`src/rtl/key_filter_57_pkg.sv`:
```
// Shared definitions for the key conditioner: counter width helper,
// polarity constants and the debounce FSM state type.
package key_filter_pkg_57;

  localparam bit POL_ACTIVE_LOW  = 1'b1;
  localparam bit POL_ACTIVE_HIGH = 1'b0;

  // Normalised level of a key that is not pressed.
  localparam logic RELEASED_LEVEL = 1'b0;

  typedef enum logic {
    ST_STABLE   = 1'b0,
    ST_CHANGING = 1'b1
  } deb_state_e;

  // Bits needed to hold 0..max; at least one bit so a zero maximum still
  // yields a legal vector.
  function automatic int CNT_W(input int max);
    int w;
    w = $clog2(max + 1);
    return (w < 1) ? 1 : w;
  endfunction

endpackage

```
`src/rtl/key_filter_57_if.sv`:
```
// Key pins in, conditioned level and event pulses out, one bit per channel.
interface key_filter_57_if #(
  parameter int CHANNELS = 4
) ();

  logic [CHANNELS-1:0] key_in_57;
  logic [CHANNELS-1:0] key_level_57;
  logic [CHANNELS-1:0] key_press_57;
  logic [CHANNELS-1:0] key_release_57;
  logic [CHANNELS-1:0] key_long_57;

  modport master (
    output key_in_57,
    input  key_level_57,
    input  key_press_57,
    input  key_release_57,
    input  key_long_57
  );

  modport slave (
    input  key_in_57,
    output key_level_57,
    output key_press_57,
    output key_release_57,
    output key_long_57
  );

endinterface

```
`src/rtl/key_filter_57_ch.sv`:
```
// One key channel: polarity normalise, 2-FF synchroniser, counter debounce,
// and hold/repeat counters driving registered press/release/long pulses.
module key_filter_ch_57
  import key_filter_pkg_57::*;
#(
  parameter int STABLE_CYCLES = 1_000_000,
  parameter int LONG_CYCLES   = 50_000_000,
  parameter int REPEAT_CYCLES = 10_000_000,
  parameter bit ACTIVE_LOW    = POL_ACTIVE_LOW
) (
  input  logic clk,
  input  logic rst,
  input  logic raw,
  output logic level,
  output logic press_pulse,
  output logic release_pulse,
  output logic long_pulse
);

  localparam int SW = CNT_W(STABLE_CYCLES);
  localparam int HW = CNT_W(LONG_CYCLES);
  localparam int RW = CNT_W(REPEAT_CYCLES);

  localparam logic [SW-1:0] STABLE_LAST = SW'(STABLE_CYCLES - 1);
  localparam logic [HW-1:0] LONG_V      = HW'(LONG_CYCLES);
  localparam logic [RW-1:0] REPEAT_LAST = RW'(REPEAT_CYCLES - 1);

  logic          sync1, sync2;
  deb_state_e    state, state_nxt;
  logic [SW-1:0] deb_cnt, deb_cnt_nxt;
  logic          level_nxt;
  logic [HW-1:0] hold, hold_nxt;
  logic [RW-1:0] rep, rep_nxt;
  logic          long_nxt;

  // NOTE: every register here uses <= so all of them sample the same
  // pre-edge values; a blocking assignment would leak sync1 into sync2
  // in one cycle and collapse the synchroniser.
  always_ff @(posedge clk or posedge rst) begin
    if (rst) begin
      sync1         <= RELEASED_LEVEL;
      sync2         <= RELEASED_LEVEL;
      state         <= ST_STABLE;
      deb_cnt       <= '0;
      level         <= RELEASED_LEVEL;
      hold          <= '0;
      rep           <= '0;
      press_pulse   <= 1'b0;
      release_pulse <= 1'b0;
      long_pulse    <= 1'b0;
    end else begin
      sync1         <= raw ^ ACTIVE_LOW;
      sync2         <= sync1;
      state         <= state_nxt;
      deb_cnt       <= deb_cnt_nxt;
      level         <= level_nxt;
      hold          <= hold_nxt;
      rep           <= rep_nxt;
      press_pulse   <= level_nxt & ~level;
      release_pulse <= ~level_nxt & level;
      long_pulse    <= long_nxt;
    end
  end

  // NOTE: each output of this block gets a default before the case, so
  // no path leaves a value unassigned and no latch is inferred.
  always_comb begin
    state_nxt   = state;
    deb_cnt_nxt = '0;
    level_nxt   = level;
    case (state)
      ST_STABLE: begin
        if (sync2 != level) begin
          if (STABLE_CYCLES == 1) begin
            level_nxt = ~level;
          end else begin
            state_nxt   = ST_CHANGING;
            deb_cnt_nxt = SW'(1);
          end
        end
      end
      ST_CHANGING: begin
        // A single bounce back to the accepted level restarts from zero.
        if (sync2 == level) begin
          state_nxt = ST_STABLE;
        end else if (deb_cnt == STABLE_LAST) begin
          level_nxt = ~level;
          state_nxt = ST_STABLE;
        end else begin
          deb_cnt_nxt = deb_cnt + SW'(1);
        end
      end
      default: state_nxt = ST_STABLE;
    endcase
  end

  // Hold saturates at LONG_CYCLES; the repeat counter only runs once the
  // first long pulse has fired, and a release (even this cycle) clears both.
  always_comb begin
    hold_nxt = hold;
    rep_nxt  = rep;
    long_nxt = 1'b0;
    if (!level || !level_nxt) begin
      hold_nxt = '0;
      rep_nxt  = '0;
    end else if (hold != LONG_V) begin
      hold_nxt = hold + HW'(1);
      long_nxt = (hold_nxt == LONG_V);
    end else if (REPEAT_CYCLES > 0) begin
      if (rep == REPEAT_LAST) begin
        rep_nxt  = '0;
        long_nxt = 1'b1;
      end else begin
        rep_nxt = rep + RW'(1);
      end
    end
  end

endmodule

```
`src/rtl/key_filter_57.sv`:
```
// Multi-channel key conditioner: CHANNELS independent filter channels
// whose outputs are gathered onto the key bus.
module key_filter_57
  import key_filter_pkg_57::*;
#(
  parameter int CHANNELS      = 4,
  parameter int STABLE_CYCLES = 1_000_000,
  parameter int LONG_CYCLES   = 50_000_000,
  parameter int REPEAT_CYCLES = 10_000_000,
  parameter bit ACTIVE_LOW    = POL_ACTIVE_LOW
) (
  input logic           clk_50m_57,
  input logic           rst_57,
  key_filter_57_if.slave bus
);

  logic [CHANNELS-1:0] level_v;
  logic [CHANNELS-1:0] press_v;
  logic [CHANNELS-1:0] release_v;
  logic [CHANNELS-1:0] long_v;

  for (genvar i = 0; i < CHANNELS; i++) begin : g_ch
    key_filter_ch_57 #(
      .STABLE_CYCLES (STABLE_CYCLES),
      .LONG_CYCLES   (LONG_CYCLES),
      .REPEAT_CYCLES (REPEAT_CYCLES),
      .ACTIVE_LOW    (ACTIVE_LOW)
    ) u_ch (
      .clk           (clk_50m_57),
      .rst           (rst_57),
      .raw           (bus.key_in_57[i]),
      .level         (level_v[i]),
      .press_pulse   (press_v[i]),
      .release_pulse (release_v[i]),
      .long_pulse    (long_v[i])
    );
  end

  assign bus.key_level_57   = level_v;
  assign bus.key_press_57   = press_v;
  assign bus.key_release_57 = release_v;
  assign bus.key_long_57    = long_v;

endmodule

```
`src/flat_wrapper.sv`:
```
// flat-port wrapper written by rule: the top's interface ports become plain ports
module key_filter_57_flat import key_filter_pkg_57::*;
#(
  parameter int CHANNELS      = 4,
  parameter int STABLE_CYCLES = 1_000_000,
  parameter int LONG_CYCLES   = 50_000_000,
  parameter int REPEAT_CYCLES = 10_000_000,
  parameter bit ACTIVE_LOW    = POL_ACTIVE_LOW
)
  (clk_50m_57, rst_57, bus_key_in_57, bus_key_level_57, bus_key_press_57, bus_key_release_57, bus_key_long_57);
  key_filter_57_if #(.CHANNELS(CHANNELS)) bus_i ();
  input logic clk_50m_57;
  input logic rst_57;
  input wire logic [$bits(bus_i.key_in_57)-1:0] bus_key_in_57;
  output wire logic [$bits(bus_i.key_level_57)-1:0] bus_key_level_57;
  output wire logic [$bits(bus_i.key_press_57)-1:0] bus_key_press_57;
  output wire logic [$bits(bus_i.key_release_57)-1:0] bus_key_release_57;
  output wire logic [$bits(bus_i.key_long_57)-1:0] bus_key_long_57;
  assign bus_i.key_in_57 = bus_key_in_57;
  assign bus_key_level_57 = bus_i.key_level_57;
  assign bus_key_press_57 = bus_i.key_press_57;
  assign bus_key_release_57 = bus_i.key_release_57;
  assign bus_key_long_57 = bus_i.key_long_57;
  key_filter_57 #(.CHANNELS(CHANNELS), .STABLE_CYCLES(STABLE_CYCLES), .LONG_CYCLES(LONG_CYCLES), .REPEAT_CYCLES(REPEAT_CYCLES), .ACTIVE_LOW(ACTIVE_LOW)) u_core (.clk_50m_57(clk_50m_57), .rst_57(rst_57), .bus(bus_i));
endmodule
```
`config.mk`:
```
export PLATFORM = ihp-sg13g2
export DESIGN_NAME = key_filter_57_flat
export DESIGN_NICKNAME = d
export VERILOG_FILES = /design/src/rtl/key_filter_57_pkg.sv /design/src/rtl/key_filter_57_if.sv /design/src/rtl/key_filter_57_ch.sv /design/src/rtl/key_filter_57.sv /design/src/flat_wrapper.sv
export SDC_FILE = /design/constraint.sdc
export NUM_CORES = 1
export LEC_CHECK = 0
export ABC_AREA = 0
export BUFFER_PORTS_ARGS = -buffer_cell sg13g2_buf_1
export CORE_MARGIN = 22
export CORE_UTILIZATION = 45
export DETAILED_ROUTE_END_ITERATION = 10
export GPL_TIMING_DRIVEN = 1
export HOLD_SLACK_MARGIN = 0.06
export PLACE_DENSITY = 0.66
export SYNTH_ARGS = -nofsm -noshare
export SYNTH_HDL_FRONTEND = slang
export SYNTH_HIERARCHICAL = 1
export SYNTH_SLANG_ARGS = --single-unit
```
`constraint.sdc`:
```
create_clock -name clk_50m_57 -period 2.5 [get_ports clk_50m_57]
set_clock_uncertainty 0.05 [all_clocks]
set_input_delay 0.375 -clock clk_50m_57 [delete_from_list [all_inputs] [get_ports clk_50m_57]]
set_output_delay 0.375 -clock clk_50m_57 [all_outputs]
set_load 0.005 [all_outputs]
```
# == Yosys cells after proc, flatten, opt, wreduce, memory -nomap -nowiden ==
# Index checks and enable logic that the tools add are counted.
# op_classes
addsub,12
n_mul,0
div,0
magnitude_cmp,0
eq_ne,28
shift,0
muxes,76
bitwise_logic,24
reduce_logical,16
# op_table
operator,n
two-way mux 24 bit,12
two-way mux 26 bit,8
two-way mux 20 bit,8
one-hot mux 20 bit (2 select lines),4
"adder 26 x 1 -> 26 bit, second input constant",4
"equality test 26 bit, second input constant",4
"!= test 26 bit, second input constant",4
"adder 24 x 1 -> 24 bit, second input constant",4
"equality test 24 bit, second input constant",4
"adder 20 x 1 -> 20 bit, second input constant",4
"equality test 20 bit, second input constant",4
two-way mux 1 bit,40
inverter 1 bit,16
bitwise AND 1 bit,8
zero test 1 bit,8
"!= test 2 bit, second input constant",4
one-hot mux 1 bit (2 select lines),4
nonzero test 2 bit,4
equality test 1 bit,4
logical OR 1 bit,4
!= test 1 bit,4
# word_totals
regBits,308
latchBits,0
mem_bits_rw,0
romBits,0
output_inout_bits,16
n_memories,0

# == Depth between registers and ports, before layout ==
# Gate-level depths: netlist of the first run.
# depth
word_depth,7
ltp_mapped,8

# == Hierarchy ==
# The synthesis of the first run kept the hierarchy.
# modules_own_cells
module,instances,cells_each,area_per_inst_um2,seq_area_each_um2
key_filter_ch_57,4,399,7099.7,3772.1

# == Worst setup path after synthesis of the first run ==
# OpenSTA, ideal clock, no wires.
# synth_timing
path_type,flip-flop to flip-flop
startpoint,register u_core.g_ch[0].u_ch.rep[1]
endpoint,register u_core.g_ch[0].u_ch.rep[10]
setup_time_ns,0.125
arrival_time_ns,1.157
path_slack_ns,1.169
path_stages_with_launch,8
n_path_buf,1
synth_period_minus_slack_ns,1.331
path_cell_list,dfrbpq_1 and4_2 nand4_1 nor4_2 buf_8 nor2_2 o21ai_1 a21oi_1
# synth_via
elab_chain_len,4
word_cells_on_any_way,5
cone_classes,add/sub: 1; eq/ne: 1; mux: 3
# synth_lines
item,line_no,text
"start, declared",key_filter_57_ch.sv:33,"logic [RW-1:0] rep, rep_nxt;"
"start signal, assigned",key_filter_57_ch.sv:58,rep <= rep_nxt;
adder 24 x 1 -> 24 bit / equality test 24 bit (equally long branches),"key_filter_57_ch.sv:114, key_filter_57_ch.sv:110",
two-way mux 24 bit (*),key_filter_57_ch.sv:110,if (rep == REPEAT_LAST) begin
two-way mux 24 bit (*),key_filter_57_ch.sv:106,end else if (hold != LONG_V) begin
two-way mux 24 bit (*),key_filter_57_ch.sv:103,if (!level || !level_nxt) begin
# Mark *: on every way between the ends. The rest lies on a longest branch, timed or not. The select of a mux whose other input is x is not followed.
# A chain may end at the register's enable or synchronous reset.

# == Worst setup path after layout of the first run ==
# layout_timing
startpoint,register u_core.g_ch[1].u_ch.deb_cnt[0]
endpoint,register u_core.g_ch[1].u_ch.rep[22]
# layout_via
elab_chain_len,7
word_cells_on_any_way,8
cone_classes,eq/ne: 2; mux: 4; reduce/logical: 2
# layout_lines
item,line_no,text
"start, declared",key_filter_57_ch.sv:30,"logic [SW-1:0] deb_cnt, deb_cnt_nxt;"
"start signal, assigned",key_filter_57_ch.sv:55,deb_cnt <= deb_cnt_nxt;
equality test 20 bit (*),key_filter_57_ch.sv:86,end else if (deb_cnt == STABLE_LAST) begin
two-way mux 1 bit (*),key_filter_57_ch.sv:86,
two-way mux 1 bit (*),key_filter_57_ch.sv:84,if (sync2 == level) begin
two-way mux 1 bit (*),key_filter_57_ch.sv:71,case (state)
zero test 1 bit (*),key_filter_57_ch.sv:103,
logical OR 1 bit (*),key_filter_57_ch.sv:103,
!= test 2 bit (no source line) / two-way mux 24 bit (equally long branches),--,
"end signal, assigned",key_filter_57_ch.sv:58,
"end, declared",key_filter_57_ch.sv:33,
# Mark *: on every way between the ends. The rest lies on a longest branch, timed or not.

==> results.md, run 1 <==
STA:
- Based on the critical path, the design can be clocked at up to 534 MHz.
- The max-fanout violation count is 0.
- After layout, the worst path uses 74.9% of the clock period.
- At the pin with the least slew margin, the transition time is 0.509 ns.
- The minimum clock period is 1.87 ns.
- Setup violations remaining at the end of the flow were counted as 0.
- The total count of max-transition violations in the final report came to 0.
- The final count of hold timing violations came to 0.
- Setup repair after global routing left no endpoint under its margin.
- In this run the tightest slew margin relative to its limit is 79.7%.
- The final setup TNS is 0 ns.

Clock tree:
- In this run the deepest clock path goes through 3 buffers.
- The library cell used as clock root buffer is sg13g2_buf_8.
- The number of gates resized after cts is 0.
- The clock latency on the worst-skew pair is 0.30 ns.
- The H-tree level count is 3.
- CTS saw 308 sinks.
- The number of post-CTS setup repair buffers is 0.
- The TritonCTS clock tree is done.
- In this run, post-CTS hold repair placed 0 buffers.
- Clock tree synthesis inserted a total of 48 buffers.
- The clock slew seen by the registers of the worst setup and hold paths is 0.02 ns.

Pwr:
- Of the total power, the share spent switching nets is 13.8%.
- The total power of the final layout is 10.8 mW.
- The sequential power share is 62.1%.
- The fraction of power consumed by combinational cells is 1.0%.
- Summed over all nets, the switching power comes to 1.49 mW.
- The total internal power is 9.29 mW.
- VDD sags by at most 4.74 mV.
- The areal power density over the cells is 352 mW/mm^2.
- Per report_power, the clock group accounts for 36.9% of the total.
- The standby leakage power is 2160 nW.

Drt:
- Using the TritonRoute via totals, the vias-per-cell ratio works out to 6.54.
- The routed design uses 17.5 mm of Metal3 wire.
- The detailed router put a total of 21.7 mm of wire on Metal2.
- The average detailed-routed wire length per instance is 23.3 um.
- The number of optimization iterations in the first detailed-route pass is 5.
- The wire length reported by the detailed router is 39.9 mm.
- Detailed routing inserted a total of 11,200 vias.
- In the routed design, unresolved DRC markers number 0.
- The total Metal4 wirelength after detailed routing is 670 um.
- The count of nets left with antenna violations after detail routing is 0.
- The DRC marker count from the first detailed-route iteration is 477.

Status:
- The flow ran to the end, and the final reports show no timing, DRC or antenna violations.

Yosys:
- Dividing the synthesized area by the synthesized cell count gives 17.8 um^2.
- The cell type contributing the most total cell area after synthesis is sg13g2_dfrbpq_1.
- Of the total synthesized cell area, the portion taken by XOR and XNOR cells is 12.3%.
- After synthesis, flip-flops and latches occupy 53.1% of the total area.
- The area fraction in compound gates after synthesis is 2.71%.
- The leading cell type by number of instances after synthesis is sg13g2_dfrbpq_1.
- Counting instances in the post-synthesis netlist gives the leading cell types as sg13g2_dfrbpq_1 (308), sg13g2_nor2_1 (244), sg13g2_xor2_1 (140).
- For this run, the number of Yosys warnings is 8.
- The total nets after synthesis is 1,602.
- The area fraction in and, or, nand and nor cells after synthesis is 27.7%.
- After synthesis, the netlist uses 33 different library cells.
- The multiplexer share of the synthesized area is 0.256%.
- The number of register bits inferred by synthesis is 308.
- The number of standard cells after synthesis is 1,596.
- The dominant combinational cell family by area after synthesis is simple AND/OR/NAND/NOR gates.
- The most instantiated flip-flop cell in the synthesis netlist is sg13g2_dfrbpq_1.
- In this run the cell area of the synthesized design comes to 0.0284 mm^2.
- Of the post-synthesis cell area, the dominant cell type holds 53.1%.
- By area the synthesized netlist is led by sg13g2_dfrbpq_1 (53%), sg13g2_xor2_1 (7.2%), sg13g2_nor2_1 (6.2%).

Run:
- Max-cap violations in this run came to 0.

Cells and area:
- The number of non-filler instances in the completed layout is 1,714.
- The net count reported at finish is 1,720.
- For this run, the share of the core covered by cells in the final layout is 48.9%.
- The area growth from synthesis to layout is 7.86%.
- The repair_antennas step left the layout with diodes totalling 0.
- The post-route netlist has 5.72% of its cells at a drive strength greater than 1.

Floorplan:
- The die outline area is 0.0872 mm^2.
- For this configuration, the core starts out at a cell density of 45.3%.
- The initialized floorplan defines 66 standard-cell rows.
- From left edge to right edge, the die measures 295 um.
- The y dimension of the die is 295 um.
- The number of top-level pins is 22.
- The core footprint is 0.0626 mm^2.
- Across the placement rows, the number of tap cells is 0.

Setup path:
- Of all nets on the critical path, the largest fanout is 8.
- The type of element launching the critical path is a flop.
- Setup slack on the worst reg-to-reg path comes out at 0.63 ns.
- The worst endpoint required time is 2.63 ns.
- The critical path start-end classification is flop to flop.
- The data arrival time at the worst-slack endpoint is 2.00 ns.
- The worst setup path is captured at a flop.

Placement:
- The count of port buffers added during placement is 21.
- In this run, placement finished with an instance count of 1,664.
- The weighted congestion at the end of routability-driven global placement is 0.473.
- Summed over all nets, the half-perimeter wirelength after detailed placement is 28.6 mm.

Global routing:
- The total global routing track utilization is 6.01%.
- Entering global routing, the biggest net connects 9 pins.
- The number of antenna violations at the first check in global routing is 0.
- The via count of the first global-routing pass came to 11,600.
- The first global-routing pass estimated 68.3 mm of wire.
- Summed over all layers, the global routing overflow is 0.

Hold path:
- In this run the worst hold path is classified as input pin to flop.
## routing by layer
layer / GRT usage [%] / vias up / share of wire [%]
Metal1: - / 5938 / -
Metal2: 15.0 / 5131 / 54
Metal3: 9.52 / 148 / 44
Metal4: 0.0734 / 0 / 1.7
Metal5: 0 / - / 0
## cell usage in the layout, fill, tap and decap left out, types with 40 or more instances in the layout
cell type,n
sg13g2_nor4_1,44
sg13g2_nor2_1,244
sg13g2_and4_1,48
sg13g2_buf_16,40
sg13g2_buf_1,116
sg13g2_nand2_1,100
sg13g2_nand4_1,84
sg13g2_nor3_1,60
sg13g2_nand3_1,80
sg13g2_nor2b_1,40
sg13g2_xnor2_1,100
sg13g2_dfrbpq_1,308
sg13g2_a21oi_1,56
sg13g2_inv_1,56
sg13g2_xor2_1,140
## path summary, 6_finish.rpt
kind	start	end	depth (start not counted)
setup / recovery	u_core/g_ch[1].u_ch/deb_cnt[0]	u_core/g_ch[1].u_ch/rep[22]	7
hold / removal	bus_key_in_57[1]	u_core/g_ch[1].u_ch/sync1	2
setup reg to reg	u_core/g_ch[1].u_ch/deb_cnt[0]	u_core/g_ch[1].u_ch/rep[22]	7
hold reg to reg	u_core/g_ch[1].u_ch/sync1	u_core/g_ch[1].u_ch/sync2	0
max in group asynchronous	rst_57	u_core/g_ch[2].u_ch/deb_cnt[11]	5
min in group asynchronous	rst_57	u_core/g_ch[1].u_ch/rep[13]	2
## sequential cells by signal (all words and copies together) (netlist names)
signal	flops
u_core/g_ch.u_ch/press_pulse	4
u_core/g_ch.u_ch/level	4
u_core/g_ch.u_ch/release_pulse	4
u_core/g_ch.u_ch/deb_cnt	80
u_core/g_ch.u_ch/hold	104
u_core/g_ch.u_ch/sync1	4
u_core/g_ch.u_ch/state	4
u_core/g_ch.u_ch/sync2	4
u_core/g_ch.u_ch/long_pulse	4
u_core/g_ch.u_ch/rep	96
## power by group through the flow
| stage | logic, mW | clock network, mW | registers, mW |
|---|---|---|---|
| 4_1_cts | 0.113 | 4.04 | 6.69 |
| 3_5_place_dp | 0.112 | 0 | 6.75 |
| 6_report | 0.109 | 3.98 | 6.69 |
| 2_1_floorplan | 0.0667 | 0 | 6.76 |
| 3_3_place_gp | 0.111 | 0 | 6.75 |
| 5_1_grt | 0.124 | 4.22 | 6.69 |
## area by class of cell
| class | count | area [um^2] |
|---|---|---|
| fillers | 3459 | 32000 |
| flip-flops and latches | 308 | 15100 |
| multi-input cells | 1168 | 12200 |
| clock buffers | 49 | 2030 |
| repair buffers | 132 | 1010 |
| inverters | 56 | 305 |
| clock inverters | 1 | 10.9 |
## metrics by stage
stage	instance area [um^2]	hold WS (ns)	worst slack [ns]
finish	30600	0.125	0.627
global route	30600	0.0905	0.419
CTS	30600	0.0925	0.593
detailed placement	28600	0.134	0.609
global placement	28600	0.135	0.689
floorplan	28400	0.134	0.529
## critical path, cell delays in order, from the launching register on
cell and delay (ns):
sg13g2_dfrbpq_1 0.21, sg13g2_and4_1 0.22, sg13g2_and3_1 0.17, sg13g2_nand4_1 0.17
sg13g2_o21ai_1 0.43, sg13g2_buf_2 0.23, sg13g2_buf_1 0.19, sg13g2_nor2_1 0.07
## logic make-up (layout without fill, tap and decap cells)
logic type | count (synthesis) | after routing
and+or+nand+nor | 840 | 840
xor gates and xnor gates | 240 | 240
muxes | 4 | 4
AOI/OAI and AO/OA | 84 | 84
DFF | 308 | 308
buffers and inverters | 120 | 238
Note: power is estimated with default switching activity, not from simulation.
==> run 2, diff against run 1 <==
==> constraint.sdc (replaced) <==
create_clock -name clk_50m_57 -period 1.9 [get_ports clk_50m_57]
set_clock_uncertainty 0.05 [all_clocks]
set_input_delay 0.285 -clock clk_50m_57 [delete_from_list [all_inputs] [get_ports clk_50m_57]]
set_output_delay 0.285 -clock clk_50m_57 [all_outputs]
set_load 0.005 [all_outputs]
==> run 2 against run 1 <==
Worst setup slack worse by 0.41 ns; hold slack better by 0.015 ns; largest cell class unchanged; utilization is 0.49 points higher; register-to-register slack worse by 0.41 ns; highest routed layer is now Metal5; sequential power grew 32%; critical path depth unchanged; maximum frequency grew 12%; sequential share of layout area shrank 0.49 points; global-route usage down 0.068 points.
==> results.md, run 2 (synthesis gave the netlist of run 1 again) <==
Drt:
- The number of optimization iterations in the first detailed-route pass is 4.
- The count of nets left with antenna violations after detail routing is 0.
- The routed via count divided by cell count is 6.44.
- After detailed routing, the number of remaining DRC violations is 0.
- The total via count after detailed routing is 11,200.
- After detailed routing, the average wire length per cell comes to 23.0 um.
- The DRC marker count from the first detailed-route iteration is 474.
- The wire length reported by the detailed router is 40.1 mm.

Floorplan:
- The number of top-level pins is 22.
- The floorplan has 66 rows.
- The tapcell count is 0.
- The core footprint is 0.0626 mm^2.
- The die outline width is 295 um.
- The die outline area is 0.0872 mm^2.
- The y dimension of the die is 295 um.
- The initial core utilization is 45.3%.

Cells and area:
- Counting flops per register, the top entry is u_core/g_ch.u_ch/hold.
- For this run, the post-layout net count is 1,748.
- Leaving out fill and tap cells, the most frequent cell in the layout is sg13g2_dfrbpq_1.
- The largest registers in the layout are u_core/g_ch.u_ch/hold x104, u_core/g_ch.u_ch/rep x96, u_core/g_ch.u_ch/deb_cnt x80.
- In the final layout, the share of cells above drive strength 1 is 5.68%.
- The layout overhead on the synthesized area is 8.94%.
- The number of flip-flops in the largest register is 104.
- The layout filler cell count is 3,463.
- The antenna cell count is 0.
- In the layout the commonest cells are sg13g2_dfrbpq_1 (308), sg13g2_nor2_1 (244), sg13g2_xor2_1 (140).

Clock tree:
- Buffers inserted during clock tree synthesis total 48.
- After clock tree synthesis, the setup repair step added 0 buffers.
- The clock passes through at most 3 buffers.
- The H-tree was split into 3 levels.
- The clock slew seen by the registers of the worst setup and hold paths is 0.02 ns.
- Clock tree synthesis selected as its root buffer the cell sg13g2_buf_8.
- The TritonCTS clock tree is done.
- The number of hold buffers added after cts is 4.
- The number of gates resized after cts is 0.
- The later pin in the worst-skew pair is clocked with a latency of 0.31 ns.
- The clock sink total is 308.

Pwr:
- The areal power density over the cells is 459 mW/mm^2.
- The worst-case IR drop observed on VDD is 6.06 mV.
- The standby leakage power is 2140 nW.

Setup path:
- The number of cells traversed by the worst register-to-register path is 7.
- The top fanout value on the critical path is 8.
- The data arrival time at the worst-slack endpoint is 1.81 ns.
- The type of element launching the critical path is a flop.
- The worst flop-to-flop path startpoint is u_core/g_ch[0].u_ch/deb_cnt[0].
- The capturing point of the worst reg2reg path is u_core/g_ch[0].u_ch/rep[5].
- STA classifies the critical path endpoint as a flop.
- STA puts the critical path data required time at 2.03 ns.
- The setup slack of the most critical reg-to-reg path is 0.22 ns.
- The critical path is of the flop to flop type.

Hold path:
- The path class of the tightest hold or removal check is flop to flop.
- For hold timing, the worst endpoint is u_core/g_ch[3].u_ch/sync2.
- The hold-critical path depth is 0.
- The startpoint of the tightest hold check path is u_core/g_ch[3].u_ch/sync1.

STA:
- After layout, the worst setup slack is 0.222 ns.
- The final-report setup violation count is 0.
- Adding up every negative setup slack in the final design gives 0 ns.
- The minimum clock period is 1.68 ns.
- The total count of max-transition violations in the final report came to 0.
- The max-fanout violation count is 0.
- Final hold analysis gives a worst-case slack of 0.140 ns.
- The post-route fraction of the period consumed by the critical path is 88.3%.
- The relative max-transition margin is 85.0%.
- At the pin with the least slew margin, the transition time is 0.375 ns.
- The final count of hold timing violations was 0.
- The maximum clock frequency is 596 MHz.
- Setup repair after global routing left no endpoint under its margin.

Global routing:
- The total overflow left after global routing is 0.
- Entering global routing, the biggest net connects 9 pins.
- The number of antenna violations at the first check in global routing was 0.
- The via count of the first global-routing pass is 11,600.
- Global routing consumed, over all layers together, 5.94% of the routing resources.
- The global-route wire length before repair is 67.7 mm.

Placement:
- The count of buffers added on input and output ports is 21.
- Before CTS, the worst setup slack after placement is 0.209 ns.
- The weighted congestion at the end of routability-driven global placement is 0.473.
- The placed wire-length estimate is 28.8 mm.

Run:
- The number of max-cap violations is 0.

Status:
- The flow ran to the end, and the final reports show no timing, DRC or antenna violations.
run 2: cell count changes in the layout (fill, tap and decap cells not counted):
cell / before / now
sg13g2_buf_4: 1 / 0
sg13g2_buf_1: 116 / 139
sg13g2_buf_2: 14 / 11
sg13g2_dlygate4sd3_1: 0 / 4
sg13g2_buf_8: 10 / 15
run 2: per-stage QoR:
step,cells,total power [mW],cell area (um^2),utilization (%)
3_3_place_gp,1688,9.02,28800,46.0
5_1_grt,1742,14.5,30900,49.4
6_report,1742,14.2,30900,49.4
2_1_floorplan,1596,8.98,28400,-
4_1_cts,1742,14.3,30900,49.4
3_5_place_dp,1688,9.03,28800,46.0
run 2: per-layer routing:
metal / share of wire, % / up-vias / wire (um) / track usage, %
Metal1: - / 6007 / - / -
Metal5: 0.017 / - / 7 / 0
Metal4: 1.1 / 2 / 427 / 0
Metal2: 55 / 5102 / 22100 / 14.9
Metal3: 44 / 109 / 17500 / 9.44
run 2: cell type report:
| type | instances | area (um^2) | area share [%] |
|---|---|---|---|
| clock inverter | 1 | 10.9 | 0.0352 |
| multi-input combinational | 1168 | 12200 | 39.4 |
| inverter | 56 | 305 | 0.985 |
| timing repair buffer | 160 | 1320 | 4.25 |
| clock buffer | 49 | 2030 | 6.55 |
| sequential | 308 | 15100 | 48.8 |
run 2: power breakdown:
part           total (mW)  internal, mW  switching, mW
combinational       0.150        0.0365          0.114
clock                5.24          3.40           1.83
sequential           8.81          8.79         0.0145
run 2: worst max path at each step:
stage	cells past startpoint	endpoint	slack, ns	startpoint
floorplan	1	u_core/g_ch[0].u_ch/deb_cnt[0]	0.02	rst_57
global placement	7	u_core/g_ch[3].u_ch/rep[4]	0.27	u_core/g_ch[3].u_ch/deb_cnt[0]
detailed placement	7	u_core/g_ch[0].u_ch/rep[5]	0.21	u_core/g_ch[0].u_ch/deb_cnt[0]
CTS	7	u_core/g_ch[0].u_ch/rep[5]	0.20	u_core/g_ch[0].u_ch/deb_cnt[0]
global route	7	u_core/g_ch[0].u_ch/rep[5]	0.02	u_core/g_ch[0].u_ch/deb_cnt[0]
finish	7	u_core/g_ch[0].u_ch/rep[5]	0.22	u_core/g_ch[0].u_ch/deb_cnt[0]
run 2: critical path: stages, from the launching register on:
cell,delay (ns)
sg13g2_dfrbpq_1,0.22
sg13g2_and4_1,0.23
sg13g2_and3_1,0.16
sg13g2_nand4_1,0.17
sg13g2_o21ai_1,0.37
sg13g2_buf_8,0.18
sg13g2_buf_2,0.13
sg13g2_nor2_1,0.06
